$ cat src/rtl/spw_tx_encoder.sv
// rtl/spw_tx_encoder.sv - SpaceWire transmit character encoder
// Selects time-code/FCT/data/NULL at each character boundary and serialises it data-strobe encoded.
module spw_tx_encoder #(
    parameter int DIV_WIDTH = 7
) (
    input  logic                 pclk_tx,
    input  logic                 reset_tx,
    input  logic                 enable_tx,
    input  logic                 send_null_tx,
    input  logic                 send_fct_tx,
    input  logic                 send_data_tx,
    input  logic [DIV_WIDTH-1:0] tx_clk_div,
    input  logic                 fct_req,
    output logic                 fct_ack,
    input  logic                 txwrite_tx,
    input  logic [8:0]           data_tx_i,
    output logic                 data_ack,
    input  logic                 tickin_tx,
    input  logic [7:0]           timein_tx,
    output logic                 tick_ack,
    output logic                 tx_dout,
    output logic                 tx_sout
);

    localparam logic [0:0] ST_IDLE  = 1'b0;
    localparam logic [0:0] ST_SHIFT = 1'b1;

    logic [0:0]           state_q, state_d;
    logic [DIV_WIDTH-1:0] cnt_q, cnt_d;
    logic [13:0]          shreg_q, shreg_d;
    logic [3:0]           nbits_q, nbits_d;
    logic                 x_q, x_d;
    logic                 dout_q, dout_d;
    logic                 sout_q, sout_d;

    logic        tick, load;
    logic        sel_tc, sel_fct, sel_data;
    logic [13:0] nxt_bits;
    logic [3:0]  nxt_len;
    logic        nxt_x;

    function automatic logic [7:0] rev8(input logic [7:0] v);
        logic [7:0] r;
        for (int i = 0; i < 8; i++) begin
            r[i] = v[7-i];
        end
        return r;
    endfunction

    // Next character is left-aligned; x_q is the XOR of the last sub-character already loaded.
    always_comb begin
        sel_tc   = tickin_tx && send_data_tx;
        sel_fct  = !sel_tc && fct_req && send_fct_tx;
        sel_data = !sel_tc && !sel_fct && txwrite_tx && send_data_tx;
        nxt_bits = {x_q, 3'b111, 4'b0100, 6'b0};
        nxt_len  = 4'd8;
        nxt_x    = 1'b0;
        if (sel_tc) begin
            nxt_bits = {x_q, 3'b111, 2'b10, rev8(timein_tx)};
            nxt_len  = 4'd14;
            nxt_x    = ^timein_tx;
        end else if (sel_fct) begin
            nxt_bits = {x_q, 3'b100, 10'b0};
            nxt_len  = 4'd4;
            nxt_x    = 1'b0;
        end else if (sel_data) begin
            if (data_tx_i[8]) begin
                nxt_bits = {x_q, 1'b1, (data_tx_i[0] ? 2'b10 : 2'b01), 10'b0};
                nxt_len  = 4'd4;
                nxt_x    = 1'b1;
            end else begin
                nxt_bits = {~x_q, 1'b0, rev8(data_tx_i[7:0]), 4'b0};
                nxt_len  = 4'd10;
                nxt_x    = ^data_tx_i[7:0];
            end
        end
    end

    always_comb begin
        state_d  = state_q;
        cnt_d    = cnt_q;
        shreg_d  = shreg_q;
        nbits_d  = nbits_q;
        x_d      = x_q;
        dout_d   = dout_q;
        sout_d   = sout_q;
        tick     = 1'b0;
        load     = 1'b0;
        fct_ack  = 1'b0;
        data_ack = 1'b0;
        tick_ack = 1'b0;
        if (state_q == ST_IDLE || !enable_tx) begin
            state_d = ST_IDLE;
            cnt_d   = '0;
            shreg_d = '0;
            nbits_d = 4'd0;
            x_d     = 1'b0;
            dout_d  = 1'b0;
            sout_d  = 1'b0;
            if (state_q == ST_IDLE && enable_tx && send_null_tx) begin
                state_d = ST_SHIFT;
                shreg_d = {1'b0, 3'b111, 4'b0100, 6'b0};
                nbits_d = 4'd8;
            end
        end else begin
            tick  = (cnt_q >= tx_clk_div);
            cnt_d = tick ? '0 : cnt_q + DIV_WIDTH'(1);
            if (tick) begin
                dout_d = shreg_q[13];
                sout_d = (shreg_q[13] != dout_q) ? sout_q : ~sout_q;
                if (nbits_q == 4'd1) begin
                    load     = 1'b1;
                    shreg_d  = nxt_bits;
                    nbits_d  = nxt_len;
                    x_d      = nxt_x;
                    tick_ack = sel_tc;
                    fct_ack  = sel_fct;
                    data_ack = sel_data;
                end else begin
                    shreg_d = shreg_q << 1;
                    nbits_d = nbits_q - 4'd1;
                end
            end
        end
    end

    always_ff @(posedge pclk_tx or posedge reset_tx) begin
        if (reset_tx) begin
            state_q <= ST_IDLE;
            cnt_q   <= '0;
            shreg_q <= '0;
            nbits_q <= 4'd0;
            x_q     <= 1'b0;
            dout_q  <= 1'b0;
            sout_q  <= 1'b0;
        end else begin
            state_q <= state_d;
            cnt_q   <= cnt_d;
            shreg_q <= shreg_d;
            nbits_q <= nbits_d;
            x_q     <= x_d;
            dout_q  <= dout_d;
            sout_q  <= sout_d;
        end
    end

    assign tx_dout = dout_q;
    assign tx_sout = sout_q;

endmodule

$ cat config.mk
export PLATFORM = asap7
export DESIGN_NAME = spw_tx_encoder
export DESIGN_NICKNAME = d
export VERILOG_FILES = /design/src/rtl/spw_tx_encoder.sv
export SDC_FILE = /design/constraint.sdc
export NUM_CORES = 1
export LEC_CHECK = 0
export BUFFER_PORTS_ARGS = -buffer_cell BUFx2_ASAP7_75t_R
export CORE_MARGIN = 1.5
export CORE_UTILIZATION = 45
export CORNER = TC
export CTS_CLUSTER_SIZE = 14
export DETAILED_ROUTE_END_ITERATION = 7
export GPL_TIMING_DRIVEN = 0
export PLACE_DENSITY = 0.74
export SLEW_MARGIN = 10
export SYNTH_ARGS = -nofsm -noshare
export SYNTH_HDL_FRONTEND = slang
export SYNTH_SLANG_ARGS = --single-unit
$ cat constraint.sdc
# times in ps, capacitances in fF
create_clock -name pclk_tx -period 550 [get_ports pclk_tx]
set_clock_uncertainty 10 [all_clocks]
set_input_delay 27.5 -clock pclk_tx [delete_from_list [all_inputs] [get_ports pclk_tx]]
set_output_delay 27.5 -clock pclk_tx [all_outputs]
set_load 2 [all_outputs]
==> results of run 1 <==
sequential cells by signal, indices dropped and copies added (netlist names):
| register | flops |
|---|---|
| shreg_q | 14 |
| cnt_q | 7 |
| nbits_q | 4 |
| state_q | 1 |
| tx_dout | 1 |
| tx_sout | 1 |
| x_q | 1 |
cell families after synthesis:
kind of cell / Yosys count / share of synthesized area, %
xor gates and xnor gates: 22 / 11.5
other: 1 / 0.141
AOI/OAI and AO/OA: 61 / 25.2
DFF: 29 / 35.4
buffers and inverters: 33 / 7.65
and+or+nand+nor: 65 / 20.1
critical path, delay by kind of cell, from the launching register on:
kind / cells / cell delay, ps
xor+xnor: 1 / 32
buf+inv: 2 / 39
simple gates: 1 / 25
compound gates: 2 / 84
flops: 1 / 83
Yosys cell counts, types with 4 or more instances:
library cell  instances  area [µm²]
NOR2x1                5       0.437
OR3x1                 6       0.525
AND3x1                8       0.700
AO221x1               4       0.583
DFFASRHQNx1          29        11.0
AND2x2               10       0.875
NAND2x1              26        2.27
AO21x1                6       0.525
OA211x2               8       0.933
AO222x2               4       0.700
XNOR2x2              16        2.57
INVx1                25        1.09
OA21x2               17        1.74
through the flow:
step | std cells | utilization (%) | worst slack [ps] | area (µm²)
CTS | 346 | 56.1 | 196 | 37.6
finish | 346 | 56.1 | 198 | 37.6
detailed placement | 336 | 54.9 | 255 | 36.7
global route | 346 | 56.1 | 186 | 37.6
floorplan | 239 | - | 269 | 32.3
global placement | 336 | 54.9 | 257 | 36.7
power by group:
part / switching, mW / total, mW / internal, mW
clock network: 0.0202 / 0.0372 / 0.0171
registers: 0.00272 / 0.0449 / 0.0422
logic: 0.0163 / 0.0357 / 0.0193
total: 0.0392 / 0.118 / 0.0786
final timing paths:
| path | to | cells past startpoint | start | slack [ps] |
|---|---|---|---|---|
| hold / removal | state_q | 3 | enable_tx | 7 |
| max in group asynchronous | nbits_q[3] | 2 | reset_tx | 461 |
| setup reg to reg | x_q | 6 | cnt_q[3] | 250 |
| hold reg to reg | shreg_q[9] | 1 | shreg_q[9] | 48 |
| min in group asynchronous | cnt_q[3] | 2 | reset_tx | 28 |
| setup / recovery | data_ack | 6 | cnt_q[3] | 198 |
layout make-up:
| class | instances | area [µm²] | share of cell area, % |
|---|---|---|---|
| clock buffers | 7 | 0.612 | 1.63 |
| tie cells | 29 | 1.27 | 3.38 |
| repair buffers | 40 | 2.92 | 7.76 |
| plain buffers | 8 | 1.28 | 3.42 |
| multi-input cells | 148 | 17.6 | 47.0 |
| flip-flops and latches | 29 | 11.0 | 29.3 |
| inverters | 25 | 1.09 | 2.91 |
| well taps | 60 | 1.75 | 4.66 |
layer usage:
layer / wire, µm / share of wire, % / up-vias
M7: 0 / 0 / -
M3: 277 / 48 / 108
M2: 214 / 37 / 1150
M6: 0 / 0 / 0
M5: 30 / 5.2 / 0
M1: - / - / 850
M4: 57 / 9.8 / 31
==> flow_metrics.env, run 1 <==
export IMPL_status="completed"
export IMPL_crit_type="reg -> out"
export IMPL_hold_violations=0
export IMPL_worstMarginPinSlew_ps=249
export IMPL_cts_tree="built"
export IMPL_crit_slowest_cell="DFFASRHQNx1"
export IMPL_whs_ps=6.84
export IMPL_drv_slew=0
export IMPL_finalSetupViolCount=0
export IMPL_die_area_um2=128
export IMPL_numCtsBuffers=5
export IMPL_holdBufCountCts=3
export IMPL_first_pass_iters=4
export IMPL_n_antenna_cell=0
export IMPL_place_congestion=0.528
export IMPL_clkTransAtPathRegs_ps=27
export IMPL_final_layout_size_suffix_gt1_share_pct=44.8
export IMPL_syn_cell_area_um2=31.1
export IMPL_worst_setup_path_start_kind="flop"
export IMPL_drcViolationCount=0
export IMPL_syn_to_final_growth_pct=20.9
export IMPL_syn_avg_cell_area_um2=0.147
export IMPL_clockBufferDepth=2
export IMPL_period_needed_ps=352
export IMPL_p_leak_nw=28.5
export IMPL_ys_ff_latch=29
export IMPL_m3_usage_pct=11.7
export IMPL_m2_usage_pct=12.7
export IMPL_cts_resized=0
export IMPL_wl_um=579
export IMPL_synth_distinct_cells=37
export IMPL_ant_nets=0
export IMPL_synth_yosys_seq_area_share_pct=35.4
export IMPL_grt_busiest_layer="M2"
export IMPL_final_common_cell="BUFx2"
export IMPL_core_area_um2=66.9
export IMPL_portBuffers=37
export IMPL_ys_flop_type="DFFASRHQNx1"
export IMPL_finalSetupTns_ps=0
export IMPL_cts_root_buf="BUFx2"
export IMPL_num_vias=2139
export IMPL_rsz0062_at_grt="false"
export IMPL_p_per_area_mw_per_mm2=3140
export IMPL_grt_max_degree=30
export IMPL_crit_path_cell_trace="XNOR2x1, OA222x2, NOR3x2, OA211x2, BUFx6f, BUFx2"
export IMPL_hold_path_class="in -> reg"
export IMPL_routed_via_density=6.18
export IMPL_grt_usage_pct=5.82
export IMPL_ioPinCount=38
export IMPL_fp_dieH_um=11.3
export IMPL_clock_sinks=29
export IMPL_nNetsFinal=319
export IMPL_p_total_mw=0.118
export IMPL_slew_limit_headroom_pct=22.2
export IMPL_crit_fanout=6
export IMPL_postCtsSetupBuffers=0
export IMPL_final_cell_mix="48 x BUFx2, 29 x DFFASRHQNx1, 29 x TIEHIx1"
export IMPL_grt_pass1_wl_um=954
export IMPL_peakVddDrop_v=0.000979
export IMPL_fmax_mhz=2840
export IMPL_yosysWarnings=1
export IMPL_initial_core_util_pct=46.4
export IMPL_rows=30
export IMPL_maxCapViolCount=0
export IMPL_dp_hpwl_um=462
export IMPL_die_x_um=11.3
export IMPL_arrival_ps=314
export IMPL_grt_remaining_overflow=0
export IMPL_syn_inst=211
export IMPL_period_share_pct=63.9
export IMPL_synthArstFlopShare_pct=100
export IMPL_m4_usage_pct=1.95
export IMPL_clk_latency_ps=49
export IMPL_required_ps=513
export IMPL_cp_end_kind="output port"
export IMPL_grt_pass1_vias=2101
export IMPL_htreeDepth=2
export IMPL_n_fill_cell=396
export IMPL_drt_iter0_markers=70
export IMPL_max_stage_delay_ps=83
export IMPL_post_drt_wl_per_cell_um=1.67
Power figures use the tool's default switching activity.
==> run 2, diff against run 1 <==
--- a/config.mk
+++ b/config.mk
@@ -12,7 +12,7 @@
 export CTS_CLUSTER_SIZE = 14
 export DETAILED_ROUTE_END_ITERATION = 7
 export GPL_TIMING_DRIVEN = 0
-export PLACE_DENSITY = 0.74
+export PLACE_DENSITY = 0.77
 export SLEW_MARGIN = 10
 export SYNTH_ARGS = -nofsm -noshare
 export SYNTH_HDL_FRONTEND = slang
==> constraint.sdc (replaced) <==
# times in ps, capacitances in fF
create_clock -name pclk_tx -period 290 [get_ports pclk_tx]
set_clock_uncertainty 10 [all_clocks]
set_input_delay 14.5 -clock pclk_tx [delete_from_list [all_inputs] [get_ports pclk_tx]]
set_output_delay 14.5 -clock pclk_tx [all_outputs]
set_load 2 [all_outputs]
==> flow_metrics.env, run 2 (synthesis results as in run 1) <==
export IMPL_required_ps=266
export IMPL_top_regs="shreg_q x14, cnt_q x7, nbits_q x4"
export IMPL_final_common_cell="BUFx2"
export IMPL_final_area_um2=42.4
export IMPL_numCtsBuffers=5
export IMPL_period_share_pct=110
export IMPL_final_util_pct=63.4
export IMPL_hold_violations=0
export IMPL_status="finished, violations left"
export IMPL_grt_usage_pct=6.55
export IMPL_grt_pass1_wl_um=1070
export IMPL_clockBufferDepth=2
export IMPL_grt_remaining_overflow=0
export IMPL_clock_sinks=29
export IMPL_reg2reg_from="cnt_q[3]"
export IMPL_slew_limit_headroom_pct=18.8
export IMPL_final_layout_size_suffix_gt1_share_pct=54.9
export IMPL_first_pass_iters=4
export IMPL_arrival_ps=296
export IMPL_routed_via_density=6.34
export IMPL_whs_ps=3.12
export IMPL_top_register="shreg_q"
export IMPL_worst_setup_path_start_kind="flop"
export IMPL_pre_cts_slack_ps=-2.85
export IMPL_wl_um=662
export IMPL_cp_end_kind="output port"
export IMPL_drt_iter0_markers=48
export IMPL_largest_reg_flops=14
export IMPL_drcViolationCount=0
export IMPL_ant_nets=0
export IMPL_seqCellArea_um2=11.0
export IMPL_die_area_um2=128
export IMPL_reg2reg_depth=8
export IMPL_initial_core_util_pct=46.4
export IMPL_portBuffers=37
export IMPL_die_x_um=11.3
export IMPL_grt_pass1_vias=2321
export IMPL_dp_hpwl_um=466
export IMPL_crit_type="reg -> out"
export IMPL_multiInputGateArea_um2=18.5
export IMPL_finalSetupViolCount=28
export IMPL_peakVddDrop_v=0.00193
export IMPL_place_congestion=0.535
export IMPL_syn_to_final_growth_pct=36.6
export IMPL_fp_dieH_um=11.3
export IMPL_nNetsFinal=351
export IMPL_hold_path_class="in -> reg"
export IMPL_p_leak_nw=37.4
export IMPL_maxCapViolCount=0
export IMPL_n_antenna_cell=0
export IMPL_cts_tree="built"
export IMPL_dpl_instance_area_um2=36.7
export IMPL_clkTransAtPathRegs_ps=28
export IMPL_fmax_mhz=3120
export IMPL_clk_latency_ps=51
export IMPL_worstMarginPinSlew_ps=260
export IMPL_post_drt_wl_per_cell_um=1.75
export IMPL_setup_ws_ps=-30.3
export IMPL_period_needed_ps=320
export IMPL_whs_path_depth=3
export IMPL_p_total_mw=0.265
export IMPL_drv_slew=0
export IMPL_final_cell_mix="56 x BUFx2, 29 x DFFASRHQNx1, 29 x TIEHIx1"
export IMPL_crit_fanout=5
export IMPL_grt_max_degree=30
export IMPL_startpoint="cnt_q[3]"
export IMPL_core_area_um2=66.9
export IMPL_rsz0062_at_grt="true"
export IMPL_ioPinCount=38
export IMPL_rows=30
export IMPL_min_from="timein_tx[2]"
export IMPL_n_fill_cell=348
export IMPL_violations="setup timing"
export IMPL_num_vias=2404
export IMPL_htreeDepth=2
export IMPL_p_per_area_mw_per_mm2=6250
export IMPL_cts_root_buf="BUFx2"
-- run 2: changes by cell type in the layout (fill, tap and decap cells not counted), sizes merged --
cell | before | now
BUF | 55 | 88
-- run 2: layout make-up --
type / instances / area share, %
Sequential cell: 29 / 25.9
Timing Repair Buffer: 73 / 15.6
Tap cell: 60 / 4.13
Inverter: 25 / 2.65
Multi-Input combinational cell: 148 / 43.6
Clock buffer: 8 / 2.17
Tie cell: 29 / 2.99
Buffer: 7 / 3.03
-- run 2: worst paths after layout --
path | slack [ps] | endpoint
worst max-delay path | -30 | fct_ack
worst min-delay path | 3 | shreg_q[5]
worst max register to register | -26 | shreg_q[3]
worst min register to register | 47 | shreg_q[9]
max in group asynchronous | 212 | shreg_q[11]
min in group asynchronous | 13 | cnt_q[4]
-- run 2: metal layers --
layer,wire length [µm],vias to the layer above,GRT usage [%]
M1,-,915,-
M5,24,0,2.11
M3,314,147,13.0
M2,256,1319,14.4
M4,66,23,2.43
M7,0,-,0
M6,0,0,0
-- run 2: critical path, cell delays in order (launching register included) --
cell and delay (ps):
DFFASRHQNx1 79, XNOR2x1 28, OA222x2 44, NOR3x2 21, BUFx6f 21, OA211x2 32, BUFx6f 19
-- run 2: timing repair --
item,in CTS,in global routing
pin swaps,19,4
hold buffers,12,3
hold endpoints to repair,10,3
resized for setup,25,13
setup endpoints to repair,21,31
cloned,4,0
setup buffers,12,5
-- run 2: metrics by stage --
step	TNS, ps	instances
floorplan	0	239
global placement	-1.39	336
detailed placement	-9.71	336
CTS	-387	371
global route	-652	379
finish	-461	379
-- run 2: report_power, final --
part | internal (mW) | total [mW] | switching, mW | leakage [nW]
Combinational | 0.0463 | 0.0821 | 0.0357 | 32.0
Clock | 0.0548 | 0.0969 | 0.0421 | 1.13
Sequential | 0.0799 | 0.0862 | 0.00623 | 4.36
Total | 0.181 | 0.265 | 0.0840 | 37.4
==> run 3, diff against run 2 <==
==> constraint.sdc (replaced) <==
# times in ps, capacitances in fF
create_clock -name pclk_tx -period 285 [get_ports pclk_tx]
set_clock_uncertainty 10 [all_clocks]
set_input_delay 14.25 -clock pclk_tx [delete_from_list [all_inputs] [get_ports pclk_tx]]
set_output_delay 14.25 -clock pclk_tx [all_outputs]
set_load 2 [all_outputs]
==> flow_metrics.env, run 3 (synthesis results as in run 1) <==
export IMPL_status="finished, violations left"
export IMPL_violations="setup timing"
export IMPL_grt_pass1_vias=2320
export IMPL_dr_wl_m3_um=318
export IMPL_worst_setup_path_start_kind="flop"
export IMPL_ant_nets=0
export IMPL_nNetsFinal=353
export IMPL_whs_ps=3.36
export IMPL_peakVddDrop_v=0.00197
export IMPL_grt_remaining_overflow=0
export IMPL_setup_ws_ps=-35.6
export IMPL_reg2reg_from="cnt_q[3]"
export IMPL_rsz0062_at_grt="true"
export IMPL_grt_max_degree=30
export IMPL_reg2reg_slack_ps=-29
export IMPL_dp_hpwl_um=466
export IMPL_routed_via_density=6.34
export IMPL_drcViolationCount=0
export IMPL_clk_latency_ps=51
export IMPL_clockBufferDepth=2
export IMPL_portBuffers=37
export IMPL_num_vias=2417
export IMPL_rows=30
export IMPL_slew_limit_headroom_pct=18.8
export IMPL_initial_core_util_pct=46.4
export IMPL_post_drt_wl_per_cell_um=1.75
export IMPL_wl_um=665
export IMPL_syn_to_final_growth_pct=37.1
export IMPL_clock_sinks=29
export IMPL_final_cell_mix="57 x BUFx2, 29 x DFFASRHQNx1, 29 x TIEHIx1"
export IMPL_reg2reg_depth=8
export IMPL_cp_endpoint="fct_ack"
export IMPL_wl_m2_um=256
export IMPL_final_common_cell="BUFx2"
export IMPL_m4_length_um=65
export IMPL_maxCapViolCount=0
export IMPL_period_needed_ps=321
export IMPL_die_x_um=11.3
export IMPL_hold_path_class="in -> reg"
export IMPL_fmax_mhz=3120
export IMPL_p_leak_nw=37.7
export IMPL_p_per_area_mw_per_mm2=6350
export IMPL_die_area_um2=128
export IMPL_required_ps=261
export IMPL_worstMarginPinSlew_ps=260
export IMPL_cts_tree="built"
export IMPL_ioPinCount=38
export IMPL_fp_dieH_um=11.3
export IMPL_finalSetupViolCount=31
export IMPL_top_register="shreg_q"
export IMPL_grt_usage_pct=6.55
export IMPL_core_area_um2=66.9
export IMPL_finalSetupTns_ps=-617
export IMPL_place_congestion=0.535
export IMPL_htreeDepth=2
export IMPL_final_layout_size_suffix_gt1_share_pct=55.1
export IMPL_n_antenna_cell=0
export IMPL_grt_pass1_wl_um=1070
export IMPL_cts_root_buf="BUFx2"
export IMPL_crit_fanout=5
export IMPL_drt_iter0_markers=55
export IMPL_clkTransAtPathRegs_ps=28
export IMPL_n_fill_cell=346
export IMPL_first_pass_iters=4
export IMPL_largest_reg_flops=14
export IMPL_cp_end_kind="output port"
export IMPL_startpoint="cnt_q[3]"
export IMPL_hold_violations=0
export IMPL_period_share_pct=112
export IMPL_arrival_ps=296
export IMPL_numCtsBuffers=5
export IMPL_drv_slew=0
export IMPL_top_regs="shreg_q x14, cnt_q x7, nbits_q x4"
export IMPL_crit_type="reg -> out"
export IMPL_reg2reg_to="shreg_q[3]"
==> run 3: layout make-up <==
cell class / count / area, µm² / share of cell area, %
multi-input combinational: 148 / 18.5 / 43.4
sequential: 29 / 11.0 / 25.8
timing repair buffer: 75 / 6.77 / 15.9
tap: 60 / 1.75 / 4.11
buffer: 7 / 1.28 / 3.01
tie: 29 / 1.27 / 2.98
inverter: 25 / 1.12 / 2.64
clock buffer: 8 / 0.919 / 2.16
==> run 3: worst min-delay path by stage <==
| stage | startpoint | endpoint | cells past startpoint |
|---|---|---|---|
| floorplan | enable_tx | state_q | 1 |
| global placement | enable_tx | state_q | 2 |
| detailed placement | send_null_tx | state_q | 2 |
| CTS | data_tx_i[7] | shreg_q[4] | 3 |
| global route | timein_tx[3] | shreg_q[4] | 3 |
| finish | timein_tx[3] | shreg_q[4] | 3 |
==> run 3: per-layer routing <==
layer,track usage (%),up-vias,share of wire [%]
M1,-,919,-
M4,2.43,22,9.8
M6,0,0,0
M2,14.4,1336,38
M7,0,-,0
M3,13.0,140,48
M5,2.11,0,3.6
==> run 3: report_power, final <==
part           switching [mW]  total [mW]  leakage, nW  internal [mW]
Clock                  0.0430      0.0987         1.13         0.0557
Sequential            0.00635      0.0877         4.36         0.0813
Combinational          0.0365      0.0841         32.2         0.0476
Total                  0.0858       0.271         37.7          0.185
==> run 3: critical path, cell delays in order (launching register included) <==
cell and delay (ps):
DFFASRHQNx1 79, XNOR2x1 28, OA222x2 44, NOR3x2 21, BUFx6f 21, OA211x2 32, BUFx6f 19
==> run 3: through the flow <==
step	instances	cell area [µm²]	power [mW]	setup WS (ps)	utilization, %
5_1_grt	381	42.6	0.278	-44.8	63.6
3_3_place_gp	336	36.7	0.157	-5.66	54.9
3_5_place_dp	336	36.7	0.157	-7.85	54.9
6_report	381	42.6	0.271	-35.6	63.6
2_1_floorplan	239	32.3	0.141	3.71	-
4_1_cts	371	41.0	0.265	-35.6	61.3
==> run 3: what timing repair did <==
action | CTS | global route
endpoints found under the hold margin | 10 | 4
setup buffers | 12 | 6
resized for setup | 26 | 12
endpoints found under the setup margin | 24 | 31
hold buffers | 12 | 4
pin swaps | 19 | 4
gates cloned | 4 | 0
